<file path="config.mk">
export PLATFORM = asap7
export DESIGN_NAME = forest_vote
export DESIGN_NICKNAME = d
export VERILOG_FILES = /design/src/rtl/forest_vote.sv
export SDC_FILE = /design/constraint.sdc
export NUM_CORES = 1
export LEC_CHECK = 0
export BUFFER_PORTS_ARGS = -buffer_cell BUFx2_ASAP7_75t_R
export CORE_UTILIZATION = 50
export CORNER = TC
export CTS_BUF_LIST = BUFx8_ASAP7_75t_R
export DETAILED_ROUTE_END_ITERATION = 12
export PLACE_DENSITY = 0.86
export SETUP_SLACK_MARGIN = 10.0
export SLEW_MARGIN = 40
export SYNTH_ARGS = -nofsm -noshare
export SYNTH_HDL_FRONTEND = slang
export SYNTH_SLANG_ARGS = --single-unit
</file>
<file path="constraint.sdc">
# times in ps, capacitances in fF
create_clock -name clk -period 458 [get_ports clk]
set_input_delay 91.6 -clock clk [delete_from_list [all_inputs] [get_ports clk]]
set_output_delay 91.6 -clock clk [all_outputs]
set_load 5 [all_outputs]
</file>
<file path="src/rtl/forest_vote.sv">
// Tree-ensemble vote aggregator: registers per-tree votes, popcounts each class,
// picks the lowest-index maximum and keeps a saturating per-class result histogram.
module forest_vote #(
  parameter int NUM_CLASSES = 4,
  parameter int NUM_TREES   = 8,
  localparam int SW = $clog2(NUM_TREES + 1),
  localparam int CW = $clog2(NUM_CLASSES),
  localparam int VW = NUM_CLASSES * NUM_TREES
) (
  input  logic                    clk,
  input  logic                    rst_n,
  input  logic                    in_valid,
  output logic                    in_ready,
  input  logic [VW-1:0]           in_votes,
  input  logic [7:0]              in_tag,
  output logic                    out_valid,
  input  logic                    out_ready,
  output logic [CW-1:0]           out_class,
  output logic [SW-1:0]           out_score,
  output logic                    out_tie,
  output logic [7:0]              out_tag,
  input  logic                    clr_stats,
  output logic [NUM_CLASSES*16-1:0] class_hist
);

  // Handshake: a sample moves in on in_valid && in_ready and a result moves out on
  // out_valid && out_ready. The whole pipeline advances as one unit whenever the
  // output slot is empty or being drained; otherwise every stage holds.
  logic advance;
  assign advance  = !out_valid || out_ready;
  assign in_ready = advance;

  logic                 v1;
  logic [VW-1:0]        votes1;
  logic [7:0]           tag1;
  logic                 v2;
  logic [SW-1:0]        cnt2 [NUM_CLASSES];
  logic [7:0]           tag2;
  logic [SW-1:0]        cnt_next [NUM_CLASSES];
  logic [CW-1:0]        best_idx;
  logic [SW-1:0]        best_score;
  logic                 best_tie;
  logic [NUM_CLASSES*16-1:0] hist_q;

  assign class_hist = hist_q;

  always_comb begin
    for (int c = 0; c < NUM_CLASSES; c++) begin
      cnt_next[c] = '0;
      for (int t = 0; t < NUM_TREES; t++)
        cnt_next[c] = cnt_next[c] + SW'(votes1[c*NUM_TREES + t]);
    end
  end

  // A strictly larger score restarts the tie tracking; an equal one marks a tie
  // but keeps the earlier (lower) index as winner.
  always_comb begin
    best_idx   = '0;
    best_score = cnt2[0];
    best_tie   = 1'b0;
    for (int c = 1; c < NUM_CLASSES; c++) begin
      if (cnt2[c] > best_score) begin
        best_idx   = CW'(c);
        best_score = cnt2[c];
        best_tie   = 1'b0;
      end else if (cnt2[c] == best_score) begin
        best_tie = 1'b1;
      end
    end
  end

  always_ff @(posedge clk) begin
    if (!rst_n) begin
      v1        <= 1'b0;
      votes1    <= '0;
      tag1      <= '0;
      v2        <= 1'b0;
      tag2      <= '0;
      for (int c = 0; c < NUM_CLASSES; c++) cnt2[c] <= '0;
      out_valid <= 1'b0;
      out_class <= '0;
      out_score <= '0;
      out_tie   <= 1'b0;
      out_tag   <= '0;
      hist_q    <= '0;
    end else begin
      if (advance) begin
        v1        <= in_valid;
        votes1    <= in_votes;
        tag1      <= in_tag;
        v2        <= v1;
        cnt2      <= cnt_next;
        tag2      <= tag1;
        out_valid <= v2;
        out_class <= best_idx;
        out_score <= best_score;
        out_tie   <= best_tie;
        out_tag   <= tag2;
      end
      // Clear has priority over a same-cycle delivery count.
      if (clr_stats) begin
        hist_q <= '0;
      end else if (out_valid && out_ready) begin
        for (int c = 0; c < NUM_CLASSES; c++)
          if (out_class == CW'(c) && hist_q[16*c +: 16] != 16'hFFFF)
            hist_q[16*c +: 16] <= hist_q[16*c +: 16] + 16'd1;
      end
    end
  end

endmodule
</file>
==> reports/metrics.cfg, run 1 <==
[outcome]
status = completed

[detailed_routing]
via_per_inst = 6.762
wl_m2_um = 736
top_layer = M5
post_drt_wl_per_cell_um = 1.690
ant_nets = 0
num_vias = 7384
drt-initial-drc-count = 147
drc = 0
wl_m3_um = 895
dr.pass1.iters = 4
wl_mm = 1.846
dr_wl_m4_um = 171

[clocking]
clk_latency_ps = 65
cts_buffer_depth = 2
htreeDepth = 4
numCtsBuffers = 17
clk_pin_slew_ps = 20
cts-root-buf = BUFx8
cts_sinks = 146
cts_tree = done
cts_hold_buf = 0

[finish]
final_cell_mix = DFFHQNx1, INVx1, BUFx2
final_common_cell = DFFHQNx1
drive_gt1_share_pct = 41.48
syn_to_final_growth_pct = 18.60
nNetsFinal = 1033
fin_cells = 1092
antennaDiodeCount = 0

[power]
p_per_area_nw_per_um2 = 8387
power.total_w = 0.001051
p_int_w = 0.0007263
p_leak_nw = 118.9
swShare_pct = 30.88
clkPwrFrac_pct = 31.0
seq_power_share_pct = 41.0
combPwrFrac_pct = 28.1
peakVddDrop_uv = 2688
p_sw_w = 0.0003246

[setup_path]
cp-end-kind = flop
critPathKind = flop to flop
cp.arrival_ps = 516
rr_worst_depth = 11
required_ps = 517
r2r_setup_slack_ps = 0.5
cp_max_fo = 3
r2r_end = cnt2[6]$_SDFFE_PN0P_
critPathLaunchType = flop
r2r_start = votes1[17]$_SDFFE_PN0P_

[job]
maxCapViolCount = 0

[floorplan]
core_um2 = 207.1
dieHeight_um = 16.54
start_util_pct = 51.02
ioPinCount = 126
rows = 53
die_x_um = 16.54
die_area_um2 = 273.4

[placement]
dp_cells = 1045
portBuffers = 125
dp_hpwl_mm = 1.363
gp_congestion = 0.5380

[synthesis]
syn-instance-count = 828
synth.distinct_cells = 41
synth_nets = 888
ys_seq_area_share_pct = 40.29
syn_area_um2 = 105.7
yosys_warnings = 1
synth_flop_cell = DFFHQNx1
avgSynthCellArea_um2 = 0.1276
ys_ff_latch = 146
async_reset_ff_share_pct = 0

[min_path]
hold_class = input port to flop
min_to = votes1[3]$_SDFFE_PN0P_
hold_path_depth = 2
hp-start = in_votes[3]

[timing]
slew_headroom_pct = 67.64
hold_viol = 0
max_freq_mhz = 2186
finClkSkew_ps = 7.005
fin_crit_ps = 457.5
slew_violations = 0
setup_viol = 0
rsz0062_at_grt = yes
tightest_slew_ps = 103.6
fin_crit_sh_pct = 99.89
fin_setup_tns_ps = 0

[global_routing]
grt_max_degree = 98
grt_use_total_pct = 8.188
grt_overflow_total = 0
grt_pass1_vias = 6852
grt_pass1_wl_mm = 3.063

stage by stage:
step           util (%)  hold slack (ps)  setup WS (ps)  cell area [µm²]
6_report          60.51            55.86         0.4821            125.3
5_1_grt           60.51            51.58         -19.90            125.3
4_1_cts           59.46            55.70         -5.643            123.1
3_5_place_dp      56.62            58.56         0.5067            117.3
3_3_place_gp      56.42            57.87          13.94            116.8
2_1_floorplan         -            54.19          14.17            105.7
layer usage:
| metal | vias up | global-route usage (%) |
|---|---|---|
| M3 | 367 | 16.17 |
| M5 | 0 | 2.243 |
| M6 | 0 | 0 |
| M1 | 2997 | - |
| M4 | 61 | 2.743 |
| M7 | - | 0 |
| M2 | 3959 | 18.90 |
power by group through the flow:
stage                     clock, W  combinational [W]  sequential [W]
final                     0.000325           0.000295        0.000431
after global routing      0.000339           0.000309        0.000432
after CTS                 0.000328           0.000285        0.000431
after detailed placement         0           0.000285        0.000445
after global placement           0           0.000280        0.000445
after floorplan                  0           0.000239        0.000443
cell usage after synthesis, types with 2 or more instances:
library cell  instances  area [µm²]
NOR2x1               19       1.662
AND2x2               30       2.624
AOI211x1              3      0.5249
FAx1                 15       3.062
OR5x1                14       1.633
XNOR2x2              24       3.849
MAJx2                 2      0.2624
OA21x2               22       2.245
AO22x1                3      0.3937
BUFx6f                2      0.2916
AO31x2                2      0.4666
AO21x1               22       1.925
OR2x2                40       3.499
AND4x1                3      0.3062
AO211x2               4      0.9331
BUFx4f                2      0.2333
OA31x2                2      0.4374
OA211x2              73       8.515
INVx1               141       6.167
XOR2x2                4      0.6415
NAND2x1              85       7.436
OR3x1                39       3.412
OAI21x1              20       2.333
AOI21x1               5      0.5832
NAND3x1               2      0.3208
DFFHQNx1            146       42.57
NOR3x1                2      0.3208
AND3x1               51       4.461
BUFx2                33       2.406
OR4x1                 7      0.7144
sequential cells by signal (all words and copies together) (netlist names):
signal      cells
out_class       2
v1              1
votes1         32
cnt2           16
out_valid       1
out_score       4
out_tie         1
out_tag         8
v2              1
tag2            8
tag1            8
class_hist     64
how the worst max path moves through the flow:
stage | cells after the start | from | slack, ps | end
floorplan | 11 | votes1[9]$_SDFFE_PN0P_ | 14 | cnt2[10]$_SDFFE_PN0P_
global placement | 11 | votes1[9]$_SDFFE_PN0P_ | 14 | cnt2[10]$_SDFFE_PN0P_
detailed placement | 11 | votes1[9]$_SDFFE_PN0P_ | 0.5 | cnt2[10]$_SDFFE_PN0P_
CTS | 11 | votes1[17]$_SDFFE_PN0P_ | -6 | cnt2[6]$_SDFFE_PN0P_
global route | 11 | votes1[9]$_SDFFE_PN0P_ | -20 | cnt2[10]$_SDFFE_PN0P_
finish | 11 | votes1[17]$_SDFFE_PN0P_ | 0.5 | cnt2[6]$_SDFFE_PN0P_
cells by family (layout without fill, tap and decap cells):
group                      count (synthesis)  after routing  share of synthesized area, %
AOI/OAI and AO/OA                        161            161                         18.02
buffers and inverters                    179            337                         8.666
adders and majority gates                 17             17                         3.146
xor gates and xnor gates                  29             29                         4.416
DFF                                      146            146                         40.29
and+or+nand+nor                          296            296                         25.46
area by class of cell:
cell class              count  area [µm²]
fillers                   995       81.78
multi-input cells         503       53.93
flip-flops and latches    146       42.60
repair buffers            163       13.66
inverters                 142       6.240
clock buffers              19       3.324
well taps                 106       3.091
clock inverters            13       2.464
worst max-delay path: stages, from the launching register on:
cell and delay (ps):
DFFHQNx1 63, FAx1 75, FAx1 61, INVx1 20, FAx1 20, INVx1 18, FAx1 55, OR3x1 44
OR3x1 35, AND3x1 18, AO21x1 21, AND2x2 19
what timing repair did:
action                                  in CTS  in global routing
setup buffers                                1                 11
gates cloned                                 0                  0
resized for setup                            0                  3
endpoints found under the setup margin       4                 11
pin swaps                                    2                  4
Note: power is estimated with default switching activity, not from simulation.
==> run 2, diff against run 1 <==
--- a/config.mk
+++ b/config.mk
@@ -8,3 +8,5 @@
 export BUFFER_PORTS_ARGS = -buffer_cell BUFx2_ASAP7_75t_R
-export CORE_UTILIZATION = 50
+export CELL_PAD_IN_SITES_DETAIL_PLACEMENT = 0
+export CELL_PAD_IN_SITES_GLOBAL_PLACEMENT = 1
+export CORE_UTILIZATION = 42
 export CORNER = TC
@@ -12,3 +14,3 @@
 export DETAILED_ROUTE_END_ITERATION = 12
-export PLACE_DENSITY = 0.86
+export PLACE_DENSITY = 0.9
 export SETUP_SLACK_MARGIN = 10.0
==> constraint.sdc (replaced) <==
# times in ps, capacitances in fF
create_clock -name clk -period 458 [get_ports clk]
set_input_delay 68.7 -clock clk [delete_from_list [all_inputs] [get_ports clk]]
set_output_delay 68.7 -clock clk [all_outputs]
set_load 5 [all_outputs]
==> reports/metrics.cfg, run 2 (synthesized netlist as in run 1, its figures left out) <==
[outcome]
status = completed

[floorplan]
ioPinCount = 126  ; unchanged
start_util_pct = 42.64  ; -8.4 points
rows = 58  ; +9.4%
die_area_um2 = 319.0  ; +17%
die_x_um = 17.86  ; +8.0%
core_um2 = 247.8  ; +20%
dieHeight_um = 17.86  ; +8.0%

[detailed_routing]
drc = 0  ; unchanged
ant_nets = 0  ; unchanged
via_per_inst = 6.496  ; -3.9%
dr.pass1.iters = 4  ; unchanged
dr_wl_m4_um = 161  ; -5.8%
wl_m3_um = 842  ; -5.9%
wl_m2_um = 760  ; +3.3%
drt-initial-drc-count = 152  ; +3.4%
wl_mm = 1.818  ; -1.5%
post_drt_wl_per_cell_um = 1.656  ; -2.1%
num_vias = 7133  ; -3.4%

[timing]
tightest_slew_ps = 220.0  ; +116.5 ps
setup_viol = 0  ; unchanged
rsz0062_at_grt = yes
slew_violations = 0  ; unchanged
setup_ws_ps = 1.588  ; +1.106 ps
fin_crit_ps = 456.4  ; -1.106 ps
fin_crit_sh_pct = 99.65  ; -0.24 points
hold_viol = 0  ; unchanged
max_freq_mhz = 2191  ; +0.24%
finClkSkew_ps = 5.319  ; -1.686 ps
slew_headroom_pct = 31.24  ; -36 points

[placement]
placed_area_um2 = 117.6  ; +0.32%
dp_hpwl_mm = 1.351  ; -0.88%
pre_cts_slack_ps = 5.321  ; +4.815 ps
gp_congestion = 0.5358  ; -0.41%
portBuffers = 125  ; unchanged

[finish]
syn_to_final_growth_pct = 18.38
post-route-util_pct = 50.48  ; -10 points
nNetsFinal = 1029  ; -0.39%
multiInputGateArea_um2 = 53.93  ; unchanged
drive_gt1_share_pct = 41.24  ; -0.24 points
regArea_um2 = 42.60  ; unchanged
final_common_cell = DFFHQNx1
antennaDiodeCount = 0  ; unchanged
design_area_um2 = 125.1  ; -0.19%
fillers = 1254  ; +26%
largest_reg_flops = 64  ; unchanged
final_cell_mix = DFFHQNx1, INVx1, BUFx2

[setup_path]
critPathLaunchType = flop
cp.arrival_ps = 515  ; about the same
required_ps = 517  ; about the same
critPathKind = flop to flop
cp_max_fo = 3  ; unchanged
cp-end-kind = flop

[clocking]
cts_sinks = 146  ; unchanged
htreeDepth = 4  ; unchanged
numCtsBuffers = 17  ; unchanged
clk_latency_ps = 65  ; about the same
cts-root-buf = BUFx8
clk_pin_slew_ps = 21  ; about the same
cts_tree = done
cts_buffer_depth = 2  ; unchanged

[global_routing]
grt_pass1_wl_mm = 3.036  ; -0.88%
grt_use_total_pct = 7.007  ; -1.2 points
grt_overflow_total = 0  ; unchanged
grt_pass1_vias = 6778  ; -1.1%
grt_max_degree = 98  ; unchanged

[power]
peakVddDrop_uv = 2908  ; +8.2%
p_leak_nw = 116.8  ; -1.8%
p_per_area_nw_per_um2 = 8404  ; +0.20%
power.total_w = 0.001051  ; about the same

[min_path]
hold_class = input port to flop

[job]
maxCapViolCount = 0  ; unchanged

## run 2: cell types whose count changed in the layout (fill, tap and decap cells not counted), sizes merged
cell and change:
BUF -5, CKINVDC +2, INV -1
## run 2: what timing repair did
action / in CTS / in global routing
setup buffers: 0 / 8
setup endpoints to repair: 4 / 9
cloned: 0 / 0
gates resized for setup: 1 / 1
pin swaps: 2 / 3
endpoints found under the hold margin: 0 / 0
hold buffers: 0 / 0
## run 2: layout make-up
| type | instances | share of cell area, % |
|---|---|---|
| repair buffers | 159 | 10.22 |
| multi-input cells | 503 | 43.12 |
| flip-flops and latches | 146 | 34.06 |
| clock buffers | 18 | 2.518 |
| well taps | 116 | 2.704 |
| clock inverters | 14 | 2.390 |
| inverters | 142 | 4.989 |
## run 2: worst max-delay path, cell delays in order (launching register included)
cell	delay (ps)
DFFHQNx1	65
FAx1	77
FAx1	59
INVx1	20
FAx1	20
INVx1	17
FAx1	54
OR3x1	44
OR3x1	36
AND3x1	19
AO21x1	21
AND2x2	20
## run 2: final timing paths
check	start	to	slack, ps	depth (start not counted)
min reg2reg	class_hist[15]$_SDFFE_PP0P_	class_hist[15]$_SDFFE_PP0P_	58	1
max reg2reg	votes1[8]$_SDFFE_PN0P_	cnt2[10]$_SDFFE_PN0P_	2	11
max	votes1[8]$_SDFFE_PN0P_	cnt2[10]$_SDFFE_PN0P_	2	11
min	in_tag[5]	tag1[5]$_SDFFE_PN0P_	34	2
## run 2: through the flow
| stage | hold slack [ps] | setup TNS [ps] | cells |
|---|---|---|---|
| final | 33.82 | 0 | 1098 |
| after global routing | 29.33 | -62.28 | 1098 |
| after CTS | 31.50 | -1.449 | 1088 |
| after detailed placement | 59.93 | 0 | 1056 |
| after global placement | 58.48 | 0 | 1053 |
| after floorplan | 54.19 | 0 | 828 |
## run 2: power by group
group | total [W] | internal, W | leakage (nW) | switching [W]
registers | 0.000430 | 0.000410 | 32.6 | 0.0000203
logic | 0.000290 | 0.000154 | 77.7 | 0.000136
clock network | 0.000330 | 0.000156 | 6.41 | 0.000175
total | 0.00105 | 0.000720 | 117 | 0.000331
## run 2: layer usage
metal	global-route usage, %	up-vias	share of wire [%]
M1	-	2989	-
M5	2.077	0	2.9
M2	15.86	3773	42
M6	0	0	0
M7	0	-	0
M3	13.67	310	46
M4	2.776	61	8.9
==> run 3, diff against run 2 <==
- BUFFER_PORTS_ARGS: -buffer_cell BUFx2_ASAP7_75t_R -> default
- CORE_UTILIZATION: 42 -> 46
- DONT_BUFFER_PORTS: default -> 1
- PLACE_DENSITY: 0.9 -> 0.89
==> reports/metrics.cfg, run 3 (synthesized netlist as in run 1, its figures left out) <==
[floorplan]
rows = 55  ; -5.2%
ioPinCount = 126  ; unchanged
core_um2 = 224.5  ; -9.4%
die_x_um = 17.16  ; -4.0%
dieHeight_um = 17.16  ; -4.0%
die_area_um2 = 294.3  ; -7.7%
start_util_pct = 47.06  ; +4.4 points

[setup_path]
critPathMaxStageDelay_ps = 76  ; about the same
critPathBufInv = 2  ; unchanged
cp.arrival_ps = 520  ; +5 ps
critical_path.cell_chain = FAx1 > FAx1 > INVx1 > FAx1 > INVx1 > FAx1 > OR3x1 > OR3x1 > AND3x1 > AO21x1 > AND2x2
cp-end-kind = flop
worst_path_max_delay_cell = FAx1
cp_max_fo = 3  ; unchanged
critPathKind = flop to flop
crit_top_cell = FAx1
critPathTopFamily = adder cells
required_ps = 518  ; about the same
critPathLaunchType = flop

[timing]
fin_setup_tns_ps = -2.335  ; -2.335 ps
setup_viol = 2  ; +2
tightest_slew_ps = 162.2  ; -57.82 ps
max_freq_mhz = 2175  ; -0.75%
fin_crit_sh_pct = 100.4  ; +0.76 points
slew_violations = 0  ; unchanged
fin_crit_ps = 459.9  ; +3.463 ps
slew_headroom_pct = 49.31  ; +18 points
finClkSkew_ps = 11.58  ; +6.260 ps
setup_ws_ps = -1.875  ; -3.463 ps
hold_viol = 0  ; unchanged
rsz0062_at_grt = yes

[finish]
syn_to_final_growth_pct = 8.859
antennaDiodeCount = 0  ; unchanged
nNetsFinal = 909  ; -12%
final_cell_mix = DFFHQNx1, INVx1, NAND2x1
largest_reg_flops = 64  ; unchanged
drive_gt1_share_pct = 32.87  ; -8.4 points
final_common_cell = DFFHQNx1
design_area_um2 = 115.0  ; -8.0%

[clocking]
cts_tree = done
cts_sinks = 146  ; unchanged
cts_hold_buf = 0  ; unchanged
cts-root-buf = BUFx8
htreeDepth = 4  ; unchanged
clk_pin_slew_ps = 21  ; about the same
cts_buffer_depth = 2  ; unchanged
numCtsBuffers = 17  ; unchanged
clk_latency_ps = 69  ; +4 ps

[detailed_routing]
drt-initial-drc-count = 130  ; -14%
post_drt_wl_per_cell_um = 1.843  ; +11%
drc = 0  ; unchanged
dr.pass1.iters = 4  ; unchanged
wl_mm = 1.790  ; -1.5%
num_vias = 6751  ; -5.4%
via_per_inst = 6.953  ; +7.0%
ant_nets = 0  ; unchanged

[placement]
placed_area_um2 = 108.4  ; -7.8%
portBuffers = 0  ; -100%
dp_hpwl_mm = 1.300  ; -3.7%
gp_congestion = 0.5363  ; about the same

[power]
p_leak_nw = 104.8  ; -10%
p_per_area_nw_per_um2 = 8783  ; +4.5%
peakVddDrop_uv = 2865  ; -1.5%

[global_routing]
grt_overflow_total = 0  ; unchanged
grt_pass1_wl_mm = 2.910  ; -4.2%
grt_pass1_vias = 6180  ; -8.8%
grt_max_degree = 98  ; unchanged
grt_use_total_pct = 7.324  ; +0.32 points

[min_path]
hold_class = input port to flop

[outcome]
status = finished, violations left
violations = negative setup slack

[job]
maxCapViolCount = 0  ; unchanged

==> run 3: area by class of cell <==
cell class / count / area, µm²
multi-input combinational: 503 / 53.93
sequential: 146 / 42.60
timing repair buffer: 39 / 4.316
clock inverter: 14 / 1.750
fill: 1099 / 109.5
clock buffer: 17 / 2.974
inverter: 142 / 6.240
tap: 110 / 3.208
==> run 3: final timing paths <==
kind / from / end / slack, ps / cells after the start
worst min-delay path: in_votes[17] / votes1[17]$_SDFFE_PN0P_ / 12 / 1
worst max register to register: votes1[17]$_SDFFE_PN0P_ / cnt2[6]$_SDFFE_PN0P_ / -2 / 11
worst max-delay path: votes1[17]$_SDFFE_PN0P_ / cnt2[6]$_SDFFE_PN0P_ / -2 / 11
worst min register to register: class_hist[15]$_SDFFE_PP0P_ / class_hist[15]$_SDFFE_PP0P_ / 59 / 1
==> run 3: per-layer routing <==
layer	vias up	GRT usage (%)	wire length, µm
M1	2749	-	-
M2	3635	17.45	761
M3	306	13.06	795
M4	61	3.515	175
M5	0	2.103	57
M6	0	0	0
M7	-	0	0
==> run 3: what timing repair did <==
item	4_1_cts	5_1_grt
setup buffers	1	14
pin swaps	4	7
gates resized for setup	0	3
endpoints found under the setup margin	3	11
==> run 3: metrics by stage <==
step / total power [W] / cells / util (%) / hold WS, ps / setup WS, ps
global route: 0.001041 / 971 / 51.23 / 9.054 / -20.58
CTS: 0.001010 / 957 / 50.44 / 15.55 / 0.8521
floorplan: 0.0006823 / 828 / - / 54.19 / 14.17
global placement: 0.0007127 / 923 / 48.10 / 56.56 / 13.28
finish: 0.001010 / 971 / 51.23 / 12.15 / -1.875
detailed placement: 0.0007159 / 925 / 48.29 / 58.52 / 3.520
==> run 3: worst register-to-register path, stage by stage, from the launching register on <==
cell and delay (ps):
DFFHQNx1 65, FAx1 76, FAx1 59, INVx1 20
FAx1 19, INVx1 19, FAx1 55, OR3x1 44
OR3x1 34, AND3x1 18, AO21x1 22, AND2x2 19
==> run 3: power by group <==
group / switching, W / internal (W)
clock: 0.000158 / 0.000142
combinational: 0.000131 / 0.000147
sequential: 0.0000206 / 0.000411
total: 0.000310 / 0.000700
